==> src/rtl/bin_img_pkg.sv <==
// Shared frame-buffer dimensions and writer state encoding.
// The morphology reader imports this package too, so both ends agree on geometry.
package bin_img_pkg;

    localparam int unsigned IMG_W        = 488;
    localparam int unsigned IMG_H        = 302;
    localparam int unsigned ADDR_W       = 18;
    localparam int unsigned FRAME_PIXELS = IMG_W * IMG_H;

    typedef enum logic [1:0] {
        WAIT_SOF = 2'd0,
        WRITE    = 2'd1,
        DONE     = 2'd2
    } wr_state_t;

endpackage

==> src/rtl/pix_pos_counter.sv <==
// Column/row/linear pixel position counters for the frame writer.
// clear restarts at (0,0); clear together with advance lands on the pixel after (0,0).
module pix_pos_counter #(
    parameter int unsigned IMG_W  = bin_img_pkg::IMG_W,
    parameter int unsigned IMG_H  = bin_img_pkg::IMG_H,
    parameter int unsigned ADDR_W = bin_img_pkg::ADDR_W
) (
    input  logic              clk_out,
    input  logic              rst_n,
    input  logic              clear,
    input  logic              advance,
    output logic [ADDR_W-1:0] addr,
    output logic              last_c
);

    localparam int unsigned COL_W = (IMG_W > 1) ? $clog2(IMG_W) : 1;
    localparam int unsigned ROW_W = (IMG_H > 1) ? $clog2(IMG_H) : 1;

    logic [COL_W-1:0]  col_q, col_base, col_d;
    logic [ROW_W-1:0]  row_q, row_base, row_d;
    logic [ADDR_W-1:0] addr_q, addr_base, addr_d;
    logic              col_end, row_end;

    // Step from either the current position or (0,0); the last pixel wraps everything to 0.
    always_comb begin
        col_base  = clear ? '0 : col_q;
        row_base  = clear ? '0 : row_q;
        addr_base = clear ? '0 : addr_q;
        col_end   = (col_base == COL_W'(IMG_W - 1));
        row_end   = (row_base == ROW_W'(IMG_H - 1));
        col_d     = col_base;
        row_d     = row_base;
        addr_d    = addr_base;
        if (advance) begin
            if (col_end) begin
                col_d = '0;
                row_d = row_end ? '0 : row_base + ROW_W'(1);
            end else begin
                col_d = col_base + COL_W'(1);
            end
            addr_d = (col_end && row_end) ? '0 : addr_base + ADDR_W'(1);
        end
    end

    always_ff @(posedge clk_out or negedge rst_n) begin
        if (!rst_n) begin
            col_q  <= '0;
            row_q  <= '0;
            addr_q <= '0;
        end else begin
            col_q  <= col_d;
            row_q  <= row_d;
            addr_q <= addr_d;
        end
    end

    assign addr   = addr_q;
    assign last_c = (col_q == COL_W'(IMG_W - 1)) && (row_q == ROW_W'(IMG_H - 1));

endmodule

==> src/rtl/bin_frame_writer.sv <==
// Write side of the binary frame buffer: pixel handshake, linear write addressing,
// frame completion and hold-until-release so a frame is never overwritten mid-filter.
module bin_frame_writer #(
    parameter int unsigned IMG_W  = bin_img_pkg::IMG_W,
    parameter int unsigned IMG_H  = bin_img_pkg::IMG_H,
    parameter int unsigned ADDR_W = bin_img_pkg::ADDR_W
) (
    input  logic              clk_out,
    input  logic              rst_n,
    input  logic              pix_valid,
    input  logic              pix_data,
    input  logic              pix_sof,
    output logic              pix_ready,
    output logic              wr_en,
    output logic [ADDR_W-1:0] wr_addr,
    output logic              wr_data,
    output logic              frame_done,
    input  logic              frame_release,
    output logic              busy,
    output logic              sync_err,
    input  logic              err_clr
);

    import bin_img_pkg::*;

    localparam longint unsigned FRAME_PIXELS = longint'(IMG_W) * longint'(IMG_H);
    localparam bit              ONE_PIXEL    = (FRAME_PIXELS == 64'd1);

    if (FRAME_PIXELS > (64'd1 << ADDR_W)) begin : g_addr_w_check
        $error("bin_frame_writer: IMG_W*IMG_H does not fit in ADDR_W address bits");
    end

    wr_state_t         state, next_state;
    logic              cnt_clear, cnt_adv;
    logic [ADDR_W-1:0] cnt_addr;
    logic              cnt_last_c;
    logic              wr_c, done_c, err_set_c;
    logic [ADDR_W-1:0] addr_c;

    pix_pos_counter #(
        .IMG_W  (IMG_W),
        .IMG_H  (IMG_H),
        .ADDR_W (ADDR_W)
    ) u_pos (
        .clk_out (clk_out),
        .rst_n   (rst_n),
        .clear   (cnt_clear),
        .advance (cnt_adv),
        .addr    (cnt_addr),
        .last_c  (cnt_last_c)
    );

    always_ff @(posedge clk_out or negedge rst_n) begin
        if (!rst_n) state <= WAIT_SOF;
        else        state <= next_state;
    end

    // Next state and per-beat control; pix_ready is registered so it equals (state != DONE).
    always_comb begin
        next_state = state;
        cnt_clear  = 1'b0;
        cnt_adv    = 1'b0;
        wr_c       = 1'b0;
        done_c     = 1'b0;
        err_set_c  = 1'b0;
        unique case (state)
            WAIT_SOF: begin
                if (pix_valid && pix_sof) begin
                    cnt_clear = 1'b1;
                    cnt_adv   = 1'b1;
                    wr_c      = 1'b1;
                    if (ONE_PIXEL) begin
                        done_c     = 1'b1;
                        next_state = DONE;
                    end else begin
                        next_state = WRITE;
                    end
                end
            end
            WRITE: begin
                if (pix_valid) begin
                    wr_c    = 1'b1;
                    cnt_adv = 1'b1;
                    if (pix_sof) begin
                        cnt_clear = 1'b1;
                        err_set_c = 1'b1;
                    end else if (cnt_last_c) begin
                        done_c     = 1'b1;
                        next_state = DONE;
                    end
                end
            end
            DONE: begin
                if (frame_release) begin
                    cnt_clear  = 1'b1;
                    next_state = WAIT_SOF;
                end
            end
            default: next_state = WAIT_SOF;
        endcase
        addr_c = cnt_clear ? '0 : cnt_addr;
    end

    // Output registers: write strobe/address/data lag acceptance by one cycle.
    always_ff @(posedge clk_out or negedge rst_n) begin
        if (!rst_n) begin
            pix_ready  <= 1'b1;
            busy       <= 1'b0;
            wr_en      <= 1'b0;
            wr_addr    <= '0;
            wr_data    <= 1'b0;
            frame_done <= 1'b0;
            sync_err   <= 1'b0;
        end else begin
            pix_ready  <= (next_state != DONE);
            busy       <= (next_state != WAIT_SOF);
            wr_en      <= wr_c;
            frame_done <= done_c;
            sync_err   <= err_set_c | (sync_err & ~err_clr);
            if (wr_c) begin
                wr_addr <= addr_c;
                wr_data <= pix_data;
            end
        end
    end

endmodule
==> config.mk <==
export PLATFORM = ihp-sg13g2
export DESIGN_NAME = bin_frame_writer
export DESIGN_NICKNAME = d
export VERILOG_FILES = /design/src/rtl/bin_img_pkg.sv /design/src/rtl/pix_pos_counter.sv /design/src/rtl/bin_frame_writer.sv
export SDC_FILE = /design/constraint.sdc
export NUM_CORES = 1
export LEC_CHECK = 0
export ABC_AREA = 0
export ABC_CLOCK_PERIOD_IN_PS = 1100
export BUFFER_PORTS_ARGS = -buffer_cell sg13g2_buf_4
export CORE_MARGIN = 20
export CORE_UTILIZATION = 53
export DETAILED_ROUTE_END_ITERATION = 8
export PLACE_DENSITY_LB_ADDON = 0.12
export SYNTH_ARGS = -nofsm -noshare
export SYNTH_HDL_FRONTEND = slang
export SYNTH_SLANG_ARGS = --single-unit
export TNS_END_PERCENT = 1
==> constraint.sdc <==
create_clock -name clk_out -period 1.1 [get_ports clk_out]
set_input_delay 0.11 -clock clk_out [delete_from_list [all_inputs] [get_ports clk_out]]
set_output_delay 0.11 -clock clk_out [all_outputs]
set_load 0.02 [all_outputs]
==> results of run 1 <==
per-stage QoR:
step	setup TNS [ps]	utilization, %
floorplan	-2.99	-
global placement	-341	65.7
detailed placement	-544	65.7
CTS	-231	72.7
global route	-2590	73.9
finish	-518	73.9
final timing paths:
path / start / to / cells past startpoint
setup / recovery: state[0] / u_pos.addr[16] / 6
min in group asynchronous: rst_n / u_pos.row_q[1] / 2
setup reg to reg: state[0] / u_pos.addr[16] / 6
hold reg to reg: wr_addr[0] / wr_addr[0] / 2
hold / removal: pix_valid / busy / 3
max in group asynchronous: rst_n / u_pos.addr[15] / 4
synth_stat cells:
cell / n / share of area, %
dfrbpq_1: 62 / 55
nand2_1: 34 / 4.5
nand3_1: 31 / 5.1
o21ai_1: 27 / 4.4
inv_1: 21 / 2.1
nor2_1: 16 / 2.1
xnor2_1: 13 / 3.4
nor2_2: 11 / 2.2
xor2_1: 11 / 2.9
nand4_1: 10 / 2.0
a21oi_1: 8 / 1.3
and2_1: 8 / 1.3
nor4_1: 7 / 1.4
buf_1: 6 / 0.79
nor2b_1: 6 / 0.99
and4_1: 5 / 1.3
nor3_1: 5 / 0.82
a22oi_1: 4 / 0.79
and3_1: 4 / 0.92
buf_2: 4 / 0.66
nand2b_1: 4 / 0.66
nand3b_1: 4 / 0.92
nand2b_2: 3 / 0.79
a21o_1: 2 / 0.46
buf_8: 2 / 0.86
nor4_2: 2 / 0.79
or2_1: 2 / 0.33
a221oi_1: 1 / 0.26
and4_2: 1 / 0.30
mux2_1: 1 / 0.33
nor3_2: 1 / 0.30
state kept, by name (all words and copies together) (netlist names):
name and flops:
state 2, u_pos.col_q 9, wr_addr 18, pix_ready 1, sync_err 1, u_pos.addr 18, u_pos.row_q 9, busy 1
wr_en 1, wr_data 1, frame_done 1
worst reg2reg max path, stage delays in order, from the launching register on:
cell and delay (ps):
dfrbpq_2 200, nand3b_1 150, nand4_1 200, buf_2 140
nor4_2 190, a21o_1 160, a21oi_1 60
timing repair:
| item | CTS | global route |
|---|---|---|
| gates resized for setup | 13 | 17 |
| endpoints found under the hold margin | 7 | 0 |
| hold buffers | 7 | 0 |
| setup buffers | 3 | 7 |
| pin swaps | 6 | 18 |
| endpoints found under the setup margin | 36 | 57 |
cells by family (layout without fill, tap and decap cells):
group	after synthesis	in the layout	synth area share [%]
mux	1	1	0.329
xor+xnor	24	24	6.32
compound gates	42	42	7.27
buf+inv	33	190	4.38
simple gates	154	154	26.6
flops	62	62	55.1
final cells by class:
| type | instances | area (um^2) | share of cell area (%) |
|---|---|---|---|
| Clock buffer | 30 | 486 | 6.58 |
| Clock inverter | 2 | 10.9 | 0.147 |
| Inverter | 21 | 116 | 1.57 |
| Multi-Input combinational cell | 221 | 2330 | 31.5 |
| Sequential cell | 62 | 3040 | 41.1 |
| Timing Repair Buffer | 137 | 1410 | 19.1 |
metal layers:
metal,vias to the layer above,routed length [um],GRT usage (%)
Metal1,1433,-,-
Metal2,1220,6130,19.5
Metal3,48,4170,10.8
Metal4,0,228,0
Metal5,-,0,0
where the power goes:
group | internal [mW] | switching (mW)
Sequential | 3.21 | 0.0582
Clock | 1.23 | 0.672
Combinational | 0.225 | 0.273
==> out/metrics.yaml, run 1 <==
global_routing:
  grtUsageTotal_pct: 7.32
  grt-ovfl-total: 0
  grt_max_degree: 17
  antenna_found_initial: 0
  grt_pass1_vias: 2688
  grt_pass1_wl_um: 16400
setup_path:
  required_ps: 1310
  crit_family: "simple AND/OR/NAND/NOR gates"
  critPathArrivalTime_ps: 1420
  path_class: "reg2reg"
  crit_chain: "nand3b_1, nand4_1, buf_2, nor4_2, a21o_1, a21oi_1"
  crit_path_end_kind: "flip-flop"
  cp.buffers_inverters: 1
  slowest_stage: "dfrbpq_2"
  max_stage_delay_ps: 200
  worst_setup_path_start_kind: "flip-flop"
  worstPathMaxFanout: 6
  r2r_slack_ps: -110
worst_hold_path:
  hold_class: "in2reg"
timing:
  tightest_slew_ps: 252
  grt_setup_unrepaired: "yes"
  min_period_ps: 1210
  fin_ws_ps: -115
  finalCritPeriodShare_pct: 110
  finalClockSkew_ps: 3.35
  setup_viol: 15
  maxClockFrequency_mhz: 823
  hold_viol_final: 0
  slew_viol_final: 0
  holdWs_ps: 31.6
  drv_fanout: 1
  max-slew-margin-rel_pct: 90.0
floorplan:
  initial_core_util_pct: 55.2
  die_x_um: 142
  pin_count: 31
  die_h_um: 142
  core-area_um2: 10000
  rows: 26
  n_tap_cell: 0
  die_area_um2: 20200
routing:
  vias: 2701
  dr.pass1.iters: 4
  wl_per_cell_um: 22.3
  via_per_inst: 5.71
  drc: 0
  drtAntennaViolNets: 0
  route.final.wire_length_um: 10500
  drt_iter0_drc: 170
outcome:
  violations: "max-fanout violations, negative setup slack"
  outcome: "finished, violations left"
finish:
  design_area_um2: 7390
  area_delta_synth_final_pct: 34.0
  diodes: 0
  layout_commonest_cell: "buf_1"
  fin_nets: 467
  fin_cells: 473
  drive_gt1_share_pct: 23.0
  nFillCells: 451
  layout_common_cells: "buf_1 (89), dfrbpq_1 (60), buf_4 (32)"
clock_network:
  cts_root_buf: "buf_4"
  clock_latency_ps: 330
  path_clk_slew_ps: 30
  cts_max_path_buffers: 2
  h-tree-depth: 4
  cts_sinks: 62
  cts_tree: "built"
  cts_buffers: 17
placed_design:
  dp_slack_ps: -56.1
  io_buffers: 30
  place_area_um2: 6570
  dp_cells: 424
  gp_congestion: 0.475
  dp.final_hpwl_um: 7750
power:
  p_total_mw: 5.67
  ir_worst_vdd_mv: 7.13
  leakage_nw: 214
  p_per_area_nw_per_um2: 766
synthesis:
  ys_types: 31
  synth_area_per_cell_um2: 17.5
  syn_nets: 323
  ys_seq_area_share_pct: 55.1
  syn_inst: 316
  ys_ff_latch: 62
  syn-cell-area_um2: 5520
  ys_warn_count: 1
job:
  maxCapViolCount: 0
(Power assumes the default switching activity.)
==> run 2: changes to the inputs <==
- CAP_MARGIN: not set -> 10
- SETUP_SLACK_MARGIN: not set -> 0.15
==> out/metrics.yaml, run 2 (same netlist as run 1, synthesis figures left out) <==
clock_network:
  cts_sinks: 62  # unchanged
  path_clk_slew_ps: 30  # about the same
  clock_latency_ps: 330  # about the same
  cts_buffers: 17  # unchanged
  cts_root_buf: "buf_4"
  cts_tree: "built"
  cts_max_path_buffers: 2  # unchanged
  h-tree-depth: 4  # unchanged
global_routing:
  grtUsageTotal_pct: 7.33  # +0.010 points
  grt_max_degree: 17  # unchanged
  grt_pass1_wl_um: 16400  # -0.26%
  grt_pass1_vias: 2693  # +0.19%
  antenna_found_initial: 0  # unchanged
  grt-ovfl-total: 0  # unchanged
floorplan:
  die_x_um: 142  # unchanged
  initial_core_util_pct: 55.2  # unchanged
  die_h_um: 142  # unchanged
  n_tap_cell: 0  # unchanged
  rows: 26  # unchanged
  core-area_um2: 10000  # unchanged
  pin_count: 31  # unchanged
  die_area_um2: 20200  # unchanged
finish:
  nFillCells: 442  # -2.0%
  area_delta_synth_final_pct: 36.3
  layout_common_cells: "buf_1 (78), dfrbpq_1 (59), buf_4 (39)"
  diodes: 0  # unchanged
  utilization_pct: 75.2  # +1.3 points
  drive_gt1_share_pct: 24.5  # +1.4 points
  fin_nets: 468  # +0.21%
  layout_commonest_cell: "buf_1"
routing:
  wl_metal3_um: 4310  # +3.3%
  drtAntennaViolNets: 0  # unchanged
  vias: 2715  # +0.52%
  metal2_length_um: 5840  # -4.8%
  route.metal4.wl_um: 296  # +30%
  drt_iter0_drc: 144  # -15%
  drc: 0  # unchanged
  via_per_inst: 5.73  # +0.31%
  dr.pass1.iters: 4  # unchanged
  route.final.wire_length_um: 10400  # -0.85%
  wl_per_cell_um: 22.0  # -1.1%
placed_design:
  dp.final_hpwl_um: 7730  # -0.27%
  dp_slack_ps: -56.5  # -0.485 ps
  io_buffers: 30  # unchanged
  gp_congestion: 0.476  # +0.19%
setup_path:
  required_ps: 1310  # about the same
  critPathArrivalTime_ps: 1390  # -30 ps
  r2r_cells: 7  # +1
  path_class: "reg2reg"
  slowest_stage: "nor4_2"
  crit_path_frequent_cell: "buf_1"
  crit_path_end_kind: "flip-flop"
  max_stage_delay_ps: 230  # +30 ps
  crit_chain: "nand3b_1, buf_1, nand3_1, nor4_2, buf_1, buf_1, nor4_1"
  worstPathMaxFanout: 6  # unchanged
  worst_setup_path_start_kind: "flip-flop"
timing:
  fin_setup_tns_ps: -616  # -97.7 ps
  finalClockSkew_ps: 4.47  # +1.12 ps
  min_period_ps: 1180  # -38.7 ps
  holdWs_ps: 21.6  # -9.99 ps
  grt_setup_unrepaired: "yes"
  maxClockFrequency_mhz: 850  # +3.3%
  fin_ws_ps: -76.2  # +38.7 ps
  hold_viol_final: 0  # unchanged
  setup_viol: 21  # +6
  finalCritPeriodShare_pct: 107  # -3.5 points
  max-slew-margin-rel_pct: 91.1  # +1.2 points
  drv_fanout: 1  # unchanged
  slew_viol_final: 0  # unchanged
  tightest_slew_ps: 222  # -30.0 ps
outcome:
  violations: "max-fanout violations, negative setup slack"
  outcome: "finished, violations left"
power:
  ir_worst_vdd_mv: 6.51  # -8.7%
  p_per_area_nw_per_um2: 758  # -1.2%
  leakage_nw: 212  # -0.92%
job:
  maxCapViolCount: 0  # unchanged
worst_hold_path:
  hold_class: "in2reg"
  worstHoldPathCells: 3  # unchanged
==> run 2: path summary, 6_finish.rpt <==
path | startpoint | end | slack [ps]
setup / recovery | state[1] | u_pos.addr[14] | -80
hold / removal | pix_valid | busy | 20
setup reg to reg | state[1] | u_pos.addr[14] | -80
hold reg to reg | wr_addr[13] | wr_addr[13] | 290
max in group asynchronous | rst_n | u_pos.addr[5] | 310
min in group asynchronous | rst_n | u_pos.col_q[7] | 350
==> run 2: critical path, delay by kind of cell (launching register included) <==
kind,cells,cell delay (ps)
and+or+nand+nor,4,570
buffers and inverters,3,280
DFF,1,210
==> run 2: what timing repair did <==
| item | 4_1_cts | 5_1_grt |
|---|---|---|
| resized for setup | 24 | 11 |
| pin swaps | 22 | 18 |
| setup endpoints to repair | 57 | 60 |
| hold buffers | 6 | 1 |
| cloned | 0 | 0 |
| endpoints found under the hold margin | 5 | 1 |
| setup buffers | 5 | 8 |
==> run 2: layout make-up <==
cell class | count | area (um^2) | share of cell area [%]
flip-flops and latches | 62 | 3040 | 40.5
multi-input cells | 221 | 2300 | 30.6
repair buffers | 138 | 1560 | 20.7
clock buffers | 30 | 486 | 6.47
inverters | 21 | 120 | 1.59
clock inverters | 2 | 10.9 | 0.145
==> run 2: through the flow <==
stage	total power [mW]	cell area (um^2)	cells
after floorplan	3.51	5520	316
after global placement	3.74	6600	422
after detailed placement	3.76	6600	422
after CTS	5.71	7380	465
after global routing	5.89	7520	474
final	5.70	7520	474
==> run 2: report_power, final <==
part	switching (mW)	internal (mW)	total (mW)
Clock	0.670	1.23	1.90
Sequential	0.0682	3.21	3.28
Combinational	0.267	0.253	0.519
Total	1.00	4.69	5.70
==> run 2: metal layers <==
layer / share of wire [%] / vias to the layer above / global-route usage, %
Metal5: 0 / - / 0
Metal4: 2.8 / 0 / 0.117
Metal3: 41 / 53 / 11.3
Metal2: 56 / 1219 / 18.8
Metal1: - / 1443 / -
==> run 3: changes to the inputs <==
--- a/config.mk
+++ b/config.mk
@@ -7,9 +7,9 @@
 export LEC_CHECK = 0
 export ABC_AREA = 0
-export ABC_CLOCK_PERIOD_IN_PS = 1100
+export ABC_CLOCK_PERIOD_IN_PS = 1500
 export BUFFER_PORTS_ARGS = -buffer_cell sg13g2_buf_4
 export CAP_MARGIN = 10
 export CORE_MARGIN = 20
-export CORE_UTILIZATION = 53
+export CORE_UTILIZATION = 63
 export DETAILED_ROUTE_END_ITERATION = 8
 export PLACE_DENSITY_LB_ADDON = 0.12
@@ -17,4 +17,5 @@
 export SYNTH_ARGS = -nofsm -noshare
 export SYNTH_HDL_FRONTEND = slang
+export SYNTH_HIERARCHICAL = 1
 export SYNTH_SLANG_ARGS = --single-unit
 export TNS_END_PERCENT = 1
==> constraint.sdc (replaced) <==
create_clock -name clk_out -period 1.5 [get_ports clk_out]
set_input_delay 0.15 -clock clk_out [delete_from_list [all_inputs] [get_ports clk_out]]
set_output_delay 0.15 -clock clk_out [all_outputs]
set_load 0.05 [all_outputs]
==> out/metrics.yaml, run 3 <==
finish:
  area_delta_synth_final_pct: 22.6
  layout_common_cells: "dfrbpq_1 (60), buf_1 (56), o21ai_1 (46)"
  diodes: 0  # unchanged
  drive_gt1_share_pct: 14.4  # -10 points
  design_area_um2: 6690  # -11%
  utilization_pct: 83.0  # +7.8 points
  fin_nets: 410  # -12%
  fin_cells: 416  # -12%
  layout_commonest_cell: "dfrbpq_1"
synthesis:
  synth_top_cell_area_share_pct: 55.7  # +0.62 points
  yosys.area.top_type: "dfrbpq_1"
  syn-cell-area_um2: 5450  # -1.1%
  synth_comb_area_leader: "simple AND/OR/NAND/NOR gates"
  synth_compound_area_share_pct: 10.2  # +2.9 points
  ys_top_cells_by_count: "dfrbpq_1 (62), o21ai_1 (46), nor2_1 (37), nand2b_1 (27), nand2_1 (26)"
  synth-simple-area-share_pct: 23.5  # -3.2 points
  synth_area_per_cell_um2: 17.4  # -0.49%
  yosysMostFrequentCell: "dfrbpq_1"
  synthMuxAreaShare_pct: 0.665  # +0.34 points
  synth-xor-area-share_pct: 6.39  # +0.071 points
  ys_seq_area_share_pct: 55.7  # +0.62 points
  synthTopCellsByArea: "dfrbpq_1 (56%), o21ai_1 (7.7%), nor2_1 (4.9%), nand2b_1 (4.5%), nand2_1 (3.5%)"
  ys_types: 29  # -6.5%
  ys_warn_count: 4  # +3
  synth-main-ff-cell: "dfrbpq_1"
  syn_nets: 321  # -0.62%
  syn_inst: 314  # -0.63%
  ys_ff_latch: 62  # unchanged
setup_path:
  critPathArrivalTime_ps: 1570  # +180 ps
  worstPathMaxFanout: 7  # +1
  r2r_cells: 8  # +1
  required_ps: 1700  # +390 ps
  r2r-start: "state[0]"
  worst_setup_path_start_kind: "flip-flop"
  cp-startpoint: "state[0]"
  crit_path_end_kind: "flip-flop"
  path_class: "reg2reg"
global_routing:
  grt_max_degree: 17  # unchanged
  grt_pass1_wl_um: 14800  # -9.7%
  grt-ovfl-total: 0  # unchanged
  antenna_found_initial: 0  # unchanged
  grtUsageTotal_pct: 7.46  # +0.13 points
  grt_pass1_vias: 2507  # -6.9%
routing:
  drt_iter0_drc: 180  # +25%
  route.final.wire_length_um: 9130  # -13%
  dr.pass1.iters: 4  # unchanged
  route.metal4.wl_um: 202  # -32%
  via_per_inst: 6.03  # +5.3%
  top_layer: "Metal4"
  drtAntennaViolNets: 0  # unchanged
  metal2_length_um: 5080  # -13%
  vias: 2509  # -7.6%
  wl_per_cell_um: 22.0  # -0.31%
  wl_metal3_um: 3850  # -11%
  drc: 0  # unchanged
floorplan:
  die_x_um: 133  # -6.3%
  pin_count: 31  # unchanged
  die_h_um: 133  # -6.3%
  initial_core_util_pct: 67.7  # +13 points
  rows: 23  # -12%
  n_tap_cell: 0  # unchanged
  core-area_um2: 8050  # -19%
  die_area_um2: 17700  # -12%
outcome:
  outcome: "finished, violations left"
  violations: "max-fanout violations"
worst_hold_path:
  worstHoldPathCells: 3  # unchanged
  hold_class: "in2reg"
  min_from: "pix_valid"
clock_network:
  cts_sinks: 62  # unchanged
  path_clk_slew_ps: 30  # about the same
  cts_root_buf: "buf_4"
  clock_latency_ps: 330  # about the same
  h-tree-depth: 4  # unchanged
  cts_buffers: 17  # unchanged
  cts_max_path_buffers: 2  # unchanged
  cts_tree: "built"
timing:
  maxClockFrequency_mhz: 731  # -14%
  finalClockSkew_ps: 4.80  # +0.331 ps
  finalCritPeriodShare_pct: 91.2  # -16 points
  min_period_ps: 1370  # +192 ps
  tightest_slew_ps: 306  # +84.4 ps
  slew_viol_final: 0  # unchanged
  drv_fanout: 1  # unchanged
  grt_setup_unrepaired: "yes"
  setup_viol: 0  # -100%
  hold_viol_final: 0  # unchanged
  holdWs_ps: 19.1  # -2.51 ps
  max-slew-margin-rel_pct: 87.8  # -3.4 points
placed_design:
  place_area_um2: 6020  # -8.8%
  gp_congestion: 0.467  # -2.0%
  io_buffers: 30  # unchanged
  dp.final_hpwl_um: 6590  # -15%
  dp_cells: 368  # -13%
power:
  p_per_area_nw_per_um2: 607  # -20%
  ir_worst_vdd_mv: 8.44  # +30%
  leakage_nw: 138  # -35%
job:
  maxCapViolCount: 0  # unchanged
run 3: layout make-up:
type	instances	area [um^2]
clock buffers	30	486
clock inverters	2	10.9
fillers	290	1370
inverters	10	54.4
multi-input cells	230	2240
flip-flops and latches	62	3040
repair buffers	82	851
run 3: where the power goes:
| group | switching [mW] | internal [mW] |
|---|---|---|
| Sequential | 0.0610 | 2.35 |
| Clock | 0.484 | 0.903 |
| Combinational | 0.152 | 0.112 |
run 3: kinds of logic after synthesis:
group / Yosys count
muxes: 2
buffers and inverters: 22
DFF: 62
and+or+nand+nor: 144
AOI/OAI and AO/OA: 60
xor gates and xnor gates: 24
run 3: path summary, 6_finish.rpt:
path / slack, ps / to
setup / recovery: 130 / u_pos/addr[13]
hold reg to reg: 290 / wr_addr[0]
setup reg to reg: 130 / u_pos/addr[13]
min in group asynchronous: 390 / u_pos/addr[11]
hold / removal: 20 / frame_done
max in group asynchronous: 640 / u_pos/addr[4]
run 3: through the flow:
stage	worst slack [ps]	total power [mW]	setup TNS [ps]
6_report	132	4.06	0
5_1_grt	29.2	4.19	0
4_1_cts	157	4.08	0
3_5_place_dp	39.8	2.68	0
3_3_place_gp	72.4	2.67	0
2_1_floorplan	-137	2.58	-1170
run 3: what timing repair did:
| item | CTS | global route |
|---|---|---|
| resized for setup | 4 | 0 |
| endpoints found under the setup margin | 16 | 33 |
| pin swaps | 3 | 1 |
| setup buffers | 11 | 2 |
| hold buffers | 1 | 2 |
| hold endpoints to repair | 1 | 3 |
run 3: routing by layer:
metal	vias to the layer above	GRT usage, %
Metal1	1312	-
Metal2	1149	20.2
Metal3	48	10.9
Metal4	0	0
Metal5	-	0
run 3: critical path: stages (launching register included):
cell      delay, ps
dfrbpq_2        220
nor2_2           80
nor2_2          120
nand4_1         170
nor4_2          180
buf_2           150
and4_1          180
xnor2_1          70
nor2_1           80
